$ cat src/rtl/aer_event_packetizer.sv
// AER event packetizer: timestamps arbiter grants, buffers them in a FWFT FIFO
// and streams {type,pol,x,y,ts} packets plus timestamp-wrap markers.
module aer_event_packetizer #(
   parameter int X_W      = 1,
   parameter int Y_W      = 1,
   parameter int TS_W     = 16,
   parameter int TICK_DIV = 1,
   parameter int DEPTH    = 8
) (
   input  logic                         clk_i,
   input  logic                         reset_ni,
   input  logic                         enable_i,
   input  logic                         evt_valid_i,
   input  logic [X_W-1:0]               x_add_i,
   input  logic [Y_W-1:0]               y_add_i,
   input  logic                         pol_i,
   input  logic                         evt_ready_i,
   output logic                         evt_valid_o,
   output logic [2+X_W+Y_W+TS_W-1:0]    evt_data_o,
   output logic                         stall_o,
   output logic                         full_o,
   output logic [7:0]                   drop_cnt_o
);

   localparam int PKT_W = 2 + X_W + Y_W + TS_W;
   localparam int AW    = $clog2(DEPTH);
   localparam int CW    = AW + 1;
   localparam int DW    = (TICK_DIV > 1) ? $clog2(TICK_DIV) : 1;

   logic [TS_W-1:0]  ts_q;
   logic [TS_W-1:0]  wrap_cnt_q;
   logic             wrap_pend_q;
   logic [DW-1:0]    div_q;
   logic [AW-1:0]    wr_ptr_q;
   logic [AW-1:0]    rd_ptr_q;
   logic [CW-1:0]    cnt_q;
   logic [7:0]       drop_q;
   logic [PKT_W-1:0] mem_q [DEPTH];

   logic             tick;
   logic             wrap;
   logic             full;
   logic             not_empty;
   logic             ev_wr;
   logic             mk_wr;
   logic             wr_en;
   logic             pop;
   logic             drop;
   logic [PKT_W-1:0] wr_data;
   logic [CW-1:0]    cnt_nxt;

   always_comb begin
      tick      = 1'b0;
      wrap      = 1'b0;
      full      = (cnt_q == CW'(DEPTH));
      not_empty = (cnt_q != '0);
      ev_wr     = 1'b0;
      mk_wr     = 1'b0;
      drop      = 1'b0;
      wr_data   = '0;
      if (enable_i) begin
         tick  = (div_q == DW'(TICK_DIV - 1));
         wrap  = tick && (ts_q == {TS_W{1'b1}});
         ev_wr = evt_valid_i && !full;
         drop  = evt_valid_i && full;
         // a pending marker only takes slots that no event wants
         mk_wr = wrap_pend_q && !full && !ev_wr;
      end
      wr_en = ev_wr || mk_wr;
      if (ev_wr)
         wr_data = {1'b0, pol_i, x_add_i, y_add_i, ts_q};
      else if (mk_wr)
         wr_data = {1'b1, 1'b0, {X_W{1'b0}}, {Y_W{1'b0}}, wrap_cnt_q};
      pop     = not_empty && evt_ready_i;
      cnt_nxt = cnt_q + CW'(wr_en) - CW'(pop);
   end

   always_ff @(posedge clk_i) begin
      if (!reset_ni) begin
         ts_q        <= '0;
         div_q       <= '0;
         wrap_cnt_q  <= '0;
         wrap_pend_q <= 1'b0;
      end else if (enable_i) begin
         div_q <= tick ? '0 : div_q + DW'(1);
         if (tick)
            ts_q <= ts_q + TS_W'(1);
         if (wrap)
            wrap_cnt_q <= wrap_cnt_q + TS_W'(1);
         // a new wrap re-arms the marker even if one leaves this cycle
         wrap_pend_q <= wrap || (wrap_pend_q && !mk_wr);
      end
   end

   always_ff @(posedge clk_i) begin
      if (!reset_ni) begin
         wr_ptr_q <= '0;
         rd_ptr_q <= '0;
         cnt_q    <= '0;
         drop_q   <= '0;
      end else begin
         if (wr_en)
            wr_ptr_q <= wr_ptr_q + AW'(1);
         if (pop)
            rd_ptr_q <= rd_ptr_q + AW'(1);
         cnt_q <= cnt_nxt;
         if (drop && drop_q != 8'hFF)
            drop_q <= drop_q + 8'd1;
      end
   end

   always_ff @(posedge clk_i) begin
      if (reset_ni && wr_en)
         mem_q[wr_ptr_q] <= wr_data;
   end

   always_comb begin
      evt_valid_o = not_empty;
      evt_data_o  = not_empty ? mem_q[rd_ptr_q] : '0;
      stall_o     = (cnt_q >= CW'(DEPTH - 1));
      full_o      = full;
      drop_cnt_o  = drop_q;
   end

endmodule
$ cat config.mk
export PLATFORM = asap7
export DESIGN_NAME = aer_event_packetizer
export DESIGN_NICKNAME = d
export VERILOG_FILES = /design/src/rtl/aer_event_packetizer.sv
export SDC_FILE = /design/constraint.sdc
export NUM_CORES = 1
export LEC_CHECK = 0
export ABC_AREA = 1
export BUFFER_PORTS_ARGS = -buffer_cell BUFx2_ASAP7_75t_R
export CAP_MARGIN = 20
export CORE_MARGIN = 0.5
export CORE_UTILIZATION = 45
export CORNER = TC
export CTS_CLUSTER_DIAMETER = 50
export DETAILED_ROUTE_END_ITERATION = 6
export PLACE_DENSITY = 0.67
export SYNTH_ARGS = -nofsm -noshare
export SYNTH_HDL_FRONTEND = slang
export SYNTH_SLANG_ARGS = --single-unit
$ cat constraint.sdc
# times in ps, capacitances in fF
create_clock -name clk_i -period 262 [get_ports clk_i]
set_input_delay 52.4 -clock clk_i [delete_from_list [all_inputs] [get_ports clk_i]]
set_output_delay 52.4 -clock clk_i [all_outputs]
set_load 0.5 [all_outputs]
# [After elaboration in Yosys (flattened, before gate mapping)]
# Memory sizes are Yosys's and may differ from the RTL's. A register that Yosys moved wholly into a read port is not among the register bits.
# Cells that the tools add are included.
[op_classes] addsub=8 magnitude_cmp=1 eq_ne=3 n_mux=13 n_bitwise=1 reduce_logical=17
[ops] op="2-to-1 mux 20 bit" count=3
[ops] op="adder 16 x 1 -> 16 bit (second input constant)" count=2
[ops] op="equality test 16 bit (second input constant)" count=1
[ops] op="logical AND 1 bit" count=9
[ops] op="adder 8 x 1 -> 8 bit (second input constant)" count=1
[ops] op="2-to-1 mux 1 bit" count=8
[ops] op="!= test 8 bit (second input constant)" count=1
[ops] op="adder 3 x 1 -> 3 bit (second input constant)" count=2
[ops] op="2-to-1 mux 3 bit" count=2
[ops] op="adder 4 x 1 -> 4 bit" count=1
[ops] op="equality test 4 bit (second input constant)" count=1
[ops] op=">= comparator 4 x 3 -> 1 bit (second input constant)" count=1
[ops] op="AND reduction 2 bit" count=2
[ops] op="nonzero test 4 bit" count=1
[ops] op="subtractor 4 x 1 -> 4 bit" count=1
[ops] op="logical NOT 1 bit" count=3
[ops] op="logical OR 1 bit" count=2
[ops] op="adder 1 bit (second input constant)" count=1
[ops] op="inverter 1 bit" count=1
[word_totals] regBits=52 ramBits=160 input_bits=8 out_inout_bits=31 elab_cells=52 n_memories=1
[mem_list] memory="mem_q" depth=8 width=20 rd=1 rd_clocked_by_memory_dff=1 wr=1 line="38" source="logic [PKT_W-1:0] mem_q [DEPTH];"

# [Longest topological paths before layout]
# Gate-level depths: netlist of the first run.
[logic_depth] depth_word=10 mapped_depth=10 mapped_depth_nobuf=9

# [Worst setup path after synthesis of the first run]
# Ideal clock, no wire load.
[synth_timing] kind="register to register" startpoint="register cnt_q[3]" endpoint="register cnt_q[1]" arrival_ps=278.2 slack_ps=-34.1 path_stages_with_launch=9 period_less_slack_ps=296.1 cell_sequence="DFFHQNx1 INVx1 NAND2x1 NOR2x2 AOI21x1 NOR2x1 OAI21x1 FAx1 AND2x2"
[synth_via] elab_chain_len=9 elab_cells_between_ends=13 classes_between="add/sub: 2; eq/ne: 1; mux: 2; reduce/logical: 8"
[synth_rtl] element="start, declared" line="36" source="logic [CW-1:0] cnt_q;"
[synth_rtl] element="start signal, assigned" line="106" source="cnt_q <= cnt_nxt;"
[synth_rtl] element="equality test 4 bit (*)" line="55" source="full = (cnt_q == CW'(DEPTH));"
[synth_rtl] element="net full_o" line="21" source="output logic full_o,"
[synth_rtl] element="logical NOT 1 bit (*)" line="64, 67"
[synth_rtl] element="logical AND 1 bit" line="64" source="ev_wr = evt_valid_i && !full;"
[synth_rtl] element="logical NOT 1 bit" line="67" source="mk_wr = wrap_pend_q && !full && !ev_wr;"
[synth_rtl] element="logical AND 1 bit" line="67"
[synth_rtl] element="2-to-1 mux 1 bit" line="61" source="if (enable_i) begin"
[synth_rtl] element="logical OR 1 bit (*)" line="69" source="wr_en = ev_wr || mk_wr;"
[synth_rtl] element="adder 4 x 1 -> 4 bit (*)" line="75" source="cnt_nxt = cnt_q + CW'(wr_en) - CW'(pop);"
[synth_rtl] element="subtractor 4 x 1 -> 4 bit (*)" line="75"
[synth_rtl] element="net cnt_nxt[1]" line="50" source="logic [CW-1:0] cnt_nxt;"
# Mark *: on every way through the listed nets, which the timed path passes. The rest lies on a longest branch.
# A chain may end at the register's enable or synchronous reset.

==> results.yml, run 1 <==
worst_setup_path:
  crit_required_ps: 210
  arrival_ps: 333
  r2r_cells: 11
  critPathMaxFanout: 13
  startpoint_type: "flop"
  crit_type: "reg -> out"
  endpoint_kind: "primary output"
drt:
  route.vias.total: 10600
  dr.pass1.iters: 4
  routed_wl_um: 3230
  initialDrtViolationCount: 207
  ant_nets: 0
  wl_per_cell_um: 2.15
  vias_per_cell: 7.09
  drc: 0
power_and_ir_drop:
  p_per_area_nw_per_um2: 16900
  power_leakage_nw: 213
  ir_drop_uv: 5230
synth:
  synthArstFlopShare: 0
  syn_inst: 1188
  syn_area_per_cell_um2: 0.128
  synth_cell_types: 31
  ys.flop_type: "DFFHQNx1"
  synth_common_cells: "AO21x1 (282), DFFHQNx1 (215), NOR2x1 (138)"
  ys.warnings.count: 1
  synth.top_cells.by_area: "DFFHQNx1 (41%), AO21x1 (16%), NOR2x1 (7.9%)"
  yosysTopAreaCell: "DFFHQNx1"
  synth-seq-cells: 215
  syn_area_um2: 152
  synth_top_area_share: 0.412
  synth.most_common_cell: "AO21x1"
  yosysSeqAreaShare: 0.412
  synth.net_count: 1197
sta:
  max_slew_margin: 0.673
  setup_tns_ps: -10850
  hold_viol: 0
  setup_viol: 198
  whs_ps: 7.87
  slew_violations: 0
  setup_slack_ps: -124
  finalClockSkew_ps: 6.81
  rsz0062_at_grt: "true"
  tightest_slew_ps: 104
  post-route-period-util: 1.47
  fmax_mhz: 2590
  post-route-min-period_ps: 386
finish:
  syn_to_final_growth_pct: 26.0
  finish.utilization: 0.580
  drive_gt1_frac: 0.426
  nets: 1355
  antenna_cells: 0
clocking:
  numCtsBuffers: 27
  cts_root_buffer: "BUFx4"
  cts_buffer_depth: 3
  clkLatencyLatePin_ps: 98
  htree_levels: 1
  path_clk_slew_ps: 16
  tritoncts: "done"
  cts_sinks: 215
placement:
  gp_congestion: 0.556
  place_ws_ps: -25.6
  io_buffers: 38
  dp_hpwl_um: 2030
run_status:
  violations: "setup timing"
  status: "finished, violations left"
grt:
  grt_pass1_wl_um: 4930
  grt_pass1_vias: 9798
  grt_remaining_overflow: 0
  grtUsageTotal: 0.0986
  grt_max_degree: 41
floorplan:
  die_y_um: 19.4
  start_util: 0.460
  dieWidth_um: 19.4
  row_count: 67
  die_area_um2: 376
  core_area_um2: 331
  io_pins: 39
worst_hold_path:
  hp-class: "in -> reg"
  whs_path_depth: 3
flow_run:
  drv_cap: 0
[repair_timing]
item | 4_1_cts | 5_1_grt
endpoints found under the setup margin | 196 | 219
gates resized for setup | 115 | 157
hold buffers | 3 | 2
gates cloned | 8 | 11
endpoints found under the hold margin | 4 | 3
pin swaps | 24 | 35
setup buffers | 19 | 10
[through the flow]
step / cell area (um2) / power, W / instances
2_1_floorplan: 155 / 0.00197 / 1188
3_3_place_gp: 166 / 0.00218 / 1404
3_5_place_dp: 166 / 0.00218 / 1404
4_1_cts: 182 / 0.00316 / 1480
5_1_grt: 192 / 0.00332 / 1499
6_report: 192 / 0.00324 / 1499
[registers in the layout, summed over array words and instances, names as in the netlist, named ones only]
name         flops
ts_q            16
rd_ptr_q         3
wrap_pend_q      1
cnt_q            4
div_q            1
mem_q          160
wrap_cnt_q      16
drop_cnt_o       8
wr_ptr_q         3
[path summary, 6_finish.rpt]
check	slack [ps]	end	startpoint
setup / recovery	-124	evt_data_o[13]	flop
hold / removal	8	mem_q[2][17]$_DFFE_PP_	x_add_i
setup reg to reg	-57	mem_q[5][4]$_DFFE_PP_	cnt_q[1]$_SDFF_PN0_
hold reg to reg	57	drop_cnt_o[5]$_SDFFE_PN0P_	drop_cnt_o[5]$_SDFFE_PN0P_
[logic make-up (layout without fill, tap and decap cells)]
group,Yosys count,in the layout,synth area share
flip-flops,215,215,0.412
adder cells (fa/ha/maj),1,1,0.00134
XOR/XNOR,15,15,0.0158
buffers and inverters,163,340,0.0722
AND/OR/NAND/NOR,340,340,0.211
AO/OA/AOI/OAI,454,454,0.288
[placed cells by master, fill, tap and decap left out, drive strengths merged, types with 10 or more instances in the layout]
master,count
DFFHQN,215
AOI21,48
OA21,74
BUF,251
XOR2,14
NAND2,129
INV,89
OR3,11
AND2,10
AOI22,16
AO21,304
NOR2,142
AND3,29
[layout make-up]
type	instances	area, um2
fill	1582	139
multi-input combinational	810	89.1
sequential	215	62.7
timing repair buffer	204	24.6
clock buffer	47	7.51
inverter	88	4.07
tap	134	3.91
clock inverter	1	0.0729
[critical path, stage by stage (launching register included)]
cell      delay, ps
DFFHQNx2         66
BUFx6f           30
BUFx3            32
AO21x1           26
AO21x1           22
AO21x1           24
AOI21x1          12
BUFx2            19
[power breakdown]
group          internal, W  total, W  switching, W  leakage, nW
clock             0.000540  0.000901      0.000361         10.2
sequential         0.00118   0.00130      0.000114         46.9
combinational     0.000588   0.00104      0.000454          156
[metal layers]
metal / track usage / share of wire / routed length [um]
M2: 0.242 / 0.39 / 1270
M3: 0.205 / 0.51 / 1660
M4: 0.0160 / 0.075 / 241
M5: 0.0143 / 0.016 / 53
M6: 0 / 0 / 0
M7: 0 / 0 / 0
(Power assumes the default switching activity.)
==> inputs of run 2 (changes only) <==
- BUFFER_PORTS_ARGS: -buffer_cell BUFx2_ASAP7_75t_R -> default
- DONT_BUFFER_PORTS: default -> 1
- PLACE_DENSITY: 0.67 -> 0.66
==> results.yml, run 2 (synthesis results as in run 1) <==
placement:
  gp_congestion: 0.551
  place_ws_ps: -27.4
  dp_hpwl_um: 1990
  io_buffers: 0
clocking:
  cts_root_buffer: "BUFx4"
  clkLatencyLatePin_ps: 99
  cts_buffer_depth: 3
  path_clk_slew_ps: 15
  cts_sinks: 215
  numCtsBuffers: 26
  tritoncts: "done"
  htree_levels: 1
finish:
  largest_reg_flops: 160
  regArea_um2: 62.7
  largest-register: "mem_q"
  drive_gt1_frac: 0.416
  syn_to_final_growth_pct: 24.1
  nets: 1322
  antenna_cells: 0
  n_fill_cell: 1591
  multi_input_area_um2: 88.4
  mostFrequentLayoutCells: "AO21x1 (282), DFFHQNx1 (214), NOR2x2 (96), NAND2x2 (75), OA21x2 (74)"
  layout_commonest_cell: "AO21x1"
  reg.largest.list: "mem_q (160), ts_q (16), wrap_cnt_q (16)"
flow_run:
  drv_cap: 0
worst_setup_path:
  startpoint_type: "flop"
  path_cells: "BUFx6f -> BUFx12f -> AO21x1 -> AO21x1 -> AO21x1 -> AOI21x1"
  crit_required_ps: 210
  endpoint_kind: "primary output"
  cp_slowest_cell: "DFFHQNx2"
  arrival_ps: 315
  critPathMaxFanout: 9
  crit_type: "reg -> out"
  r2r_start: "cnt_q[1]$_SDFF_PN0_"
  max_stage_delay_ps: 76
  timing.critical_path.mode_cell: "AO21x1"
grt:
  grt_max_degree: 38
  grt_pass1_vias: 9632
  grt_pass1_wl_um: 5110
  grt_remaining_overflow: 0
  grtUsageTotal: 0.105
drt:
  drc: 0
  wl_per_cell_um: 2.33
  route.vias.total: 10700
  wl_m2_um: 1360
  wl_m4_um: 282
  ant_nets: 0
  dr_wl_m3_um: 1730
  dr.pass1.iters: 6
  routed_wl_um: 3430
  initialDrtViolationCount: 219
  vias_per_cell: 7.29
power_and_ir_drop:
  power_leakage_nw: 210
  p_per_area_nw_per_um2: 16700
  ir_drop_uv: 5910
run_status:
  status: "finished, violations left"
  violations: "setup timing"
sta:
  setup_slack_ps: -106
  whs_ps: 6.41
  finalClockSkew_ps: 7.87
  post-route-period-util: 1.40
  max_slew_margin: 0.625
  slew_violations: 0
  post-route-min-period_ps: 368
  tightest_slew_ps: 120
  fmax_mhz: 2720
  setup_viol: 199
  hold_viol: 0
  rsz0062_at_grt: "true"
floorplan:
  dieWidth_um: 19.4
  core_area_um2: 331
  io_pins: 39
  die_area_um2: 376
  die_y_um: 19.4
  start_util: 0.460
  row_count: 67
worst_hold_path:
  hold_start: "evt_ready_i"
  hp-class: "in -> reg"
[run 2: cell types whose count changed in the layout (fill, tap and decap cells not counted), moves of 2 or more]
cell / before / now
NAND2x1: 51 / 54
NOR2x1: 43 / 46
BUFx6f: 45 / 53
NAND2x2: 78 / 75
AND3x4: 8 / 5
BUFx4: 3 / 5
BUFx3: 93 / 73
BUFx4f: 25 / 17
INVx1: 74 / 62
NOR2x2: 99 / 96
BUFx12f: 23 / 25
AND3x1: 19 / 21
BUFx2: 31 / 17
INVx2: 13 / 23
[run 2: where the power goes]
group          total, W  switching, W  internal (W)
Combinational   0.00102      0.000459      0.000558
Clock          0.000834      0.000353      0.000481
Sequential      0.00130      0.000115       0.00118
[run 2: critical path: cells and delay by family, from the launching register on]
| family | cells | cell delay [ps] |
|---|---|---|
| AOI/OAI and AO/OA | 4 | 83 |
| buffers and inverters | 2 | 54 |
| DFF | 1 | 76 |
[run 2: area by class of cell]
class,count,share of cell area
multi-input combinational,810,0.468
sequential,215,0.332
timing repair buffer,172,0.121
clock buffer,47,0.0362
inverter,88,0.0228
tap,134,0.0207
clock inverter,1,0.000386
[run 2: through the flow]
| step | area (um2) | std cells | power (W) | TNS (ps) | util |
|---|---|---|---|---|---|
| floorplan | 155 | 1188 | 0.00197 | -3270 | - |
| global placement | 162 | 1356 | 0.00210 | -1432 | 0.488 |
| detailed placement | 162 | 1356 | 0.00211 | -2078 | 0.488 |
| CTS | 179 | 1446 | 0.00301 | -6643 | 0.541 |
| global route | 189 | 1467 | 0.00323 | -9482 | 0.571 |
| finish | 189 | 1467 | 0.00315 | -7787 | 0.571 |
[run 2: layer usage]
metal,up-vias,track usage,part of all wire
M1,4195,-,-
M3,506,0.218,0.50
M6,0,0,0
M2,5933,0.254,0.40
M5,0,0.0149,0.017
M7,-,0,0
M4,67,0.0190,0.082
[run 2: repair_timing]
item,CTS,global route
endpoints found under the hold margin,55,0
setup endpoints to repair,206,216
setup buffers,17,14
pin swaps,30,36
cloned,19,10
hold buffers,6,0
resized for setup,133,158
[run 2: path summary, 6_finish.rpt]
path / endpoint / slack [ps] / depth (start not counted)
max: evt_data_o[10] / -106 / 6
min: flop / 6 / 5
max reg2reg: mem_q[5][6]$_DFFE_PP_ / -47 / 11
min reg2reg: ts_q[9]$_SDFFE_PN0P_ / 59 / 1
==> inputs of run 3 (changes only) <==
- BUFFER_PORTS_ARGS: default -> -buffer_cell BUFx2_ASAP7_75t_R
- DONT_BUFFER_PORTS: 1 -> default
- PLACE_DENSITY: 0.66 -> 0.64
- TNS_END_PERCENT: default -> 30
==> results.yml, run 3 (synthesis results as in run 1) <==
run_status:
  status: "finished, violations left"
  violations: "setup timing"
floorplan:
  core_area_um2: 331
  start_util: 0.460
  die_area_um2: 376
  die_y_um: 19.4
  dieWidth_um: 19.4
  row_count: 67
  io_pins: 39
worst_setup_path:
  path_cells: "BUFx6f -> BUFx6f -> AO21x1 -> AO21x1 -> AO21x1 -> AOI21x1 -> BUFx2"
  cp_num_buf_inv: 3
  max_stage_delay_ps: 67
  crit_type: "reg -> out"
  crit_required_ps: 210
  cp_slowest_cell: "DFFHQNx2"
  arrival_ps: 331
  timing.critical_path.mode_cell: "AO21x1"
  crit_family: "compound AO/OA/AOI/OAI gates"
  critPathMaxFanout: 14
  endpoint_kind: "primary output"
  startpoint_type: "flop"
clocking:
  cts_sinks: 215
  cts_buffer_depth: 3
  clkLatencyLatePin_ps: 99
  numCtsBuffers: 27
  path_clk_slew_ps: 16
  htree_levels: 1
  tritoncts: "done"
  cts_root_buffer: "BUFx4"
finish:
  drive_gt1_frac: 0.334
  n_fill_cell: 1671
  syn_to_final_growth_pct: 19.0
  largest-register: "mem_q"
  reg.largest.list: "mem_q (160), ts_q (16), wrap_cnt_q (16)"
  mostFrequentLayoutCells: "AO21x1 (282), DFFHQNx1 (214), NAND2x1 (117), NOR2x1 (98), BUFx3 (90)"
  nets: 1338
  layout_commonest_cell: "AO21x1"
  antenna_cells: 0
  final_area_um2: 181
  finalNonFillerCells: 1482
  largest_reg_flops: 160
sta:
  setup_viol: 194
  slew_violations: 0
  fmax_mhz: 2610
  post-route-period-util: 1.46
  rsz0062_at_grt: "true"
  max_slew_margin: 0.634
  tightest_slew_ps: 117
  post-route-min-period_ps: 383
  setup_slack_ps: -121
  finalClockSkew_ps: 7.59
  hold_viol: 0
drt:
  vias_per_cell: 7.04
  ant_nets: 0
  drc: 0
  initialDrtViolationCount: 249
  wl_m2_um: 1300
  dr_wl_m3_um: 1520
  dr.pass1.iters: 4
  route.vias.total: 10400
  wl_per_cell_um: 2.11
  wl_m4_um: 234
  routed_wl_um: 3120
power_and_ir_drop:
  combPwrFrac: 0.315
  internal-power_w: 0.00223
  p_clk_frac: 0.277
  power_leakage_nw: 194
  p_switching_w: 0.000883
  p_per_area_nw_per_um2: 17200
  ir_drop_uv: 4850
  seq_power_share: 0.407
  switching_share: 0.284
grt:
  grtUsageTotal: 0.0989
  grt_remaining_overflow: 0
  grt_pass1_vias: 9573
  grt_max_degree: 41
  grt_pass1_wl_um: 4900
flow_run:
  drv_cap: 0
placement:
  gp_congestion: 0.547
  dp.cells: 1402
  io_buffers: 38
  dp_hpwl_um: 2020
  place_area_um2: 165
worst_hold_path:
  hp-class: "in -> reg"
run 3: cell count changes in the layout (fill, tap and decap cells not counted), sizes merged:
cell,delta
BUF,+12
INV,+2
AND3,+1
run 3: stage by stage:
step	TNS (ps)	hold slack (ps)	utilization	worst slack, ps	total power (W)
floorplan	-3670	54.6	-	-33.4	0.00197
global placement	-3938	59.0	0.497	-26.6	0.00218
detailed placement	-3945	58.3	0.497	-27.9	0.00218
CTS	-7601	0.0328	0.538	-122	0.00310
global route	-10703	7.64	0.547	-132	0.00321
finish	-8728	13.7	0.547	-121	0.00311
run 3: worst reg2reg max path: stages, from the launching register on:
cell and delay, ps:
DFFHQNx1 61, BUFx3 28, BUFx6f 17, AND2x4 19
NAND2x2 12, OAI21x1 21, NOR2x2 26, AND3x4 50
BUFx12f 27, NOR2x1 17, AO21x1 23
run 3: layout make-up:
cell class,count,area (um2),share of cell area
clock buffer,45,7.01,0.0387
clock inverter,3,0.219,0.00121
inverter,88,4.27,0.0236
multi-input combinational,811,81.5,0.450
sequential,215,62.7,0.346
tap,134,3.91,0.0216
timing repair buffer,186,21.5,0.119
run 3: power by group through the flow:
| stage | logic, W | clock network [W] | registers [W] |
|---|---|---|---|
| floorplan | 0.000680 | 0 | 0.00129 |
| global placement | 0.000884 | 0 | 0.00130 |
| detailed placement | 0.000887 | 0 | 0.00129 |
| CTS | 0.000968 | 0.000870 | 0.00127 |
| global route | 0.00103 | 0.000906 | 0.00127 |
| finish | 0.000982 | 0.000863 | 0.00127 |
run 3: metal layers:
| metal | part of all wire | vias to the layer above | track usage |
|---|---|---|---|
| M1 | - | 4231 | - |
| M2 | 0.42 | 5703 | 0.247 |
| M3 | 0.49 | 423 | 0.199 |
| M4 | 0.075 | 71 | 0.0165 |
| M5 | 0.020 | 0 | 0.0159 |
| M6 | 0 | 0 | 0 |
| M7 | 0 | - | 0 |
run 3: final timing paths:
| check | endpoint | start | slack, ps | cells past startpoint |
|---|---|---|---|---|
| max | evt_data_o[11] | flop | -121 | 7 |
| min reg2reg | ts_q[9]$_SDFFE_PN0P_ | ts_q[9]$_SDFFE_PN0P_ | 60 | 1 |
| min | mem_q[2][16]$_DFFE_PP_ | y_add_i | 14 | 3 |
| max reg2reg | mem_q[3][2]$_DFFE_PP_ | cnt_q[1]$_SDFF_PN0_ | -47 | 10 |
run 3: timing repair:
item	4_1_cts	5_1_grt
resized for setup	79	59
pin swaps	12	10
cloned	9	3
hold buffers	3	1
setup endpoints to repair	191	221
endpoints found under the hold margin	3	2
setup buffers	13	3
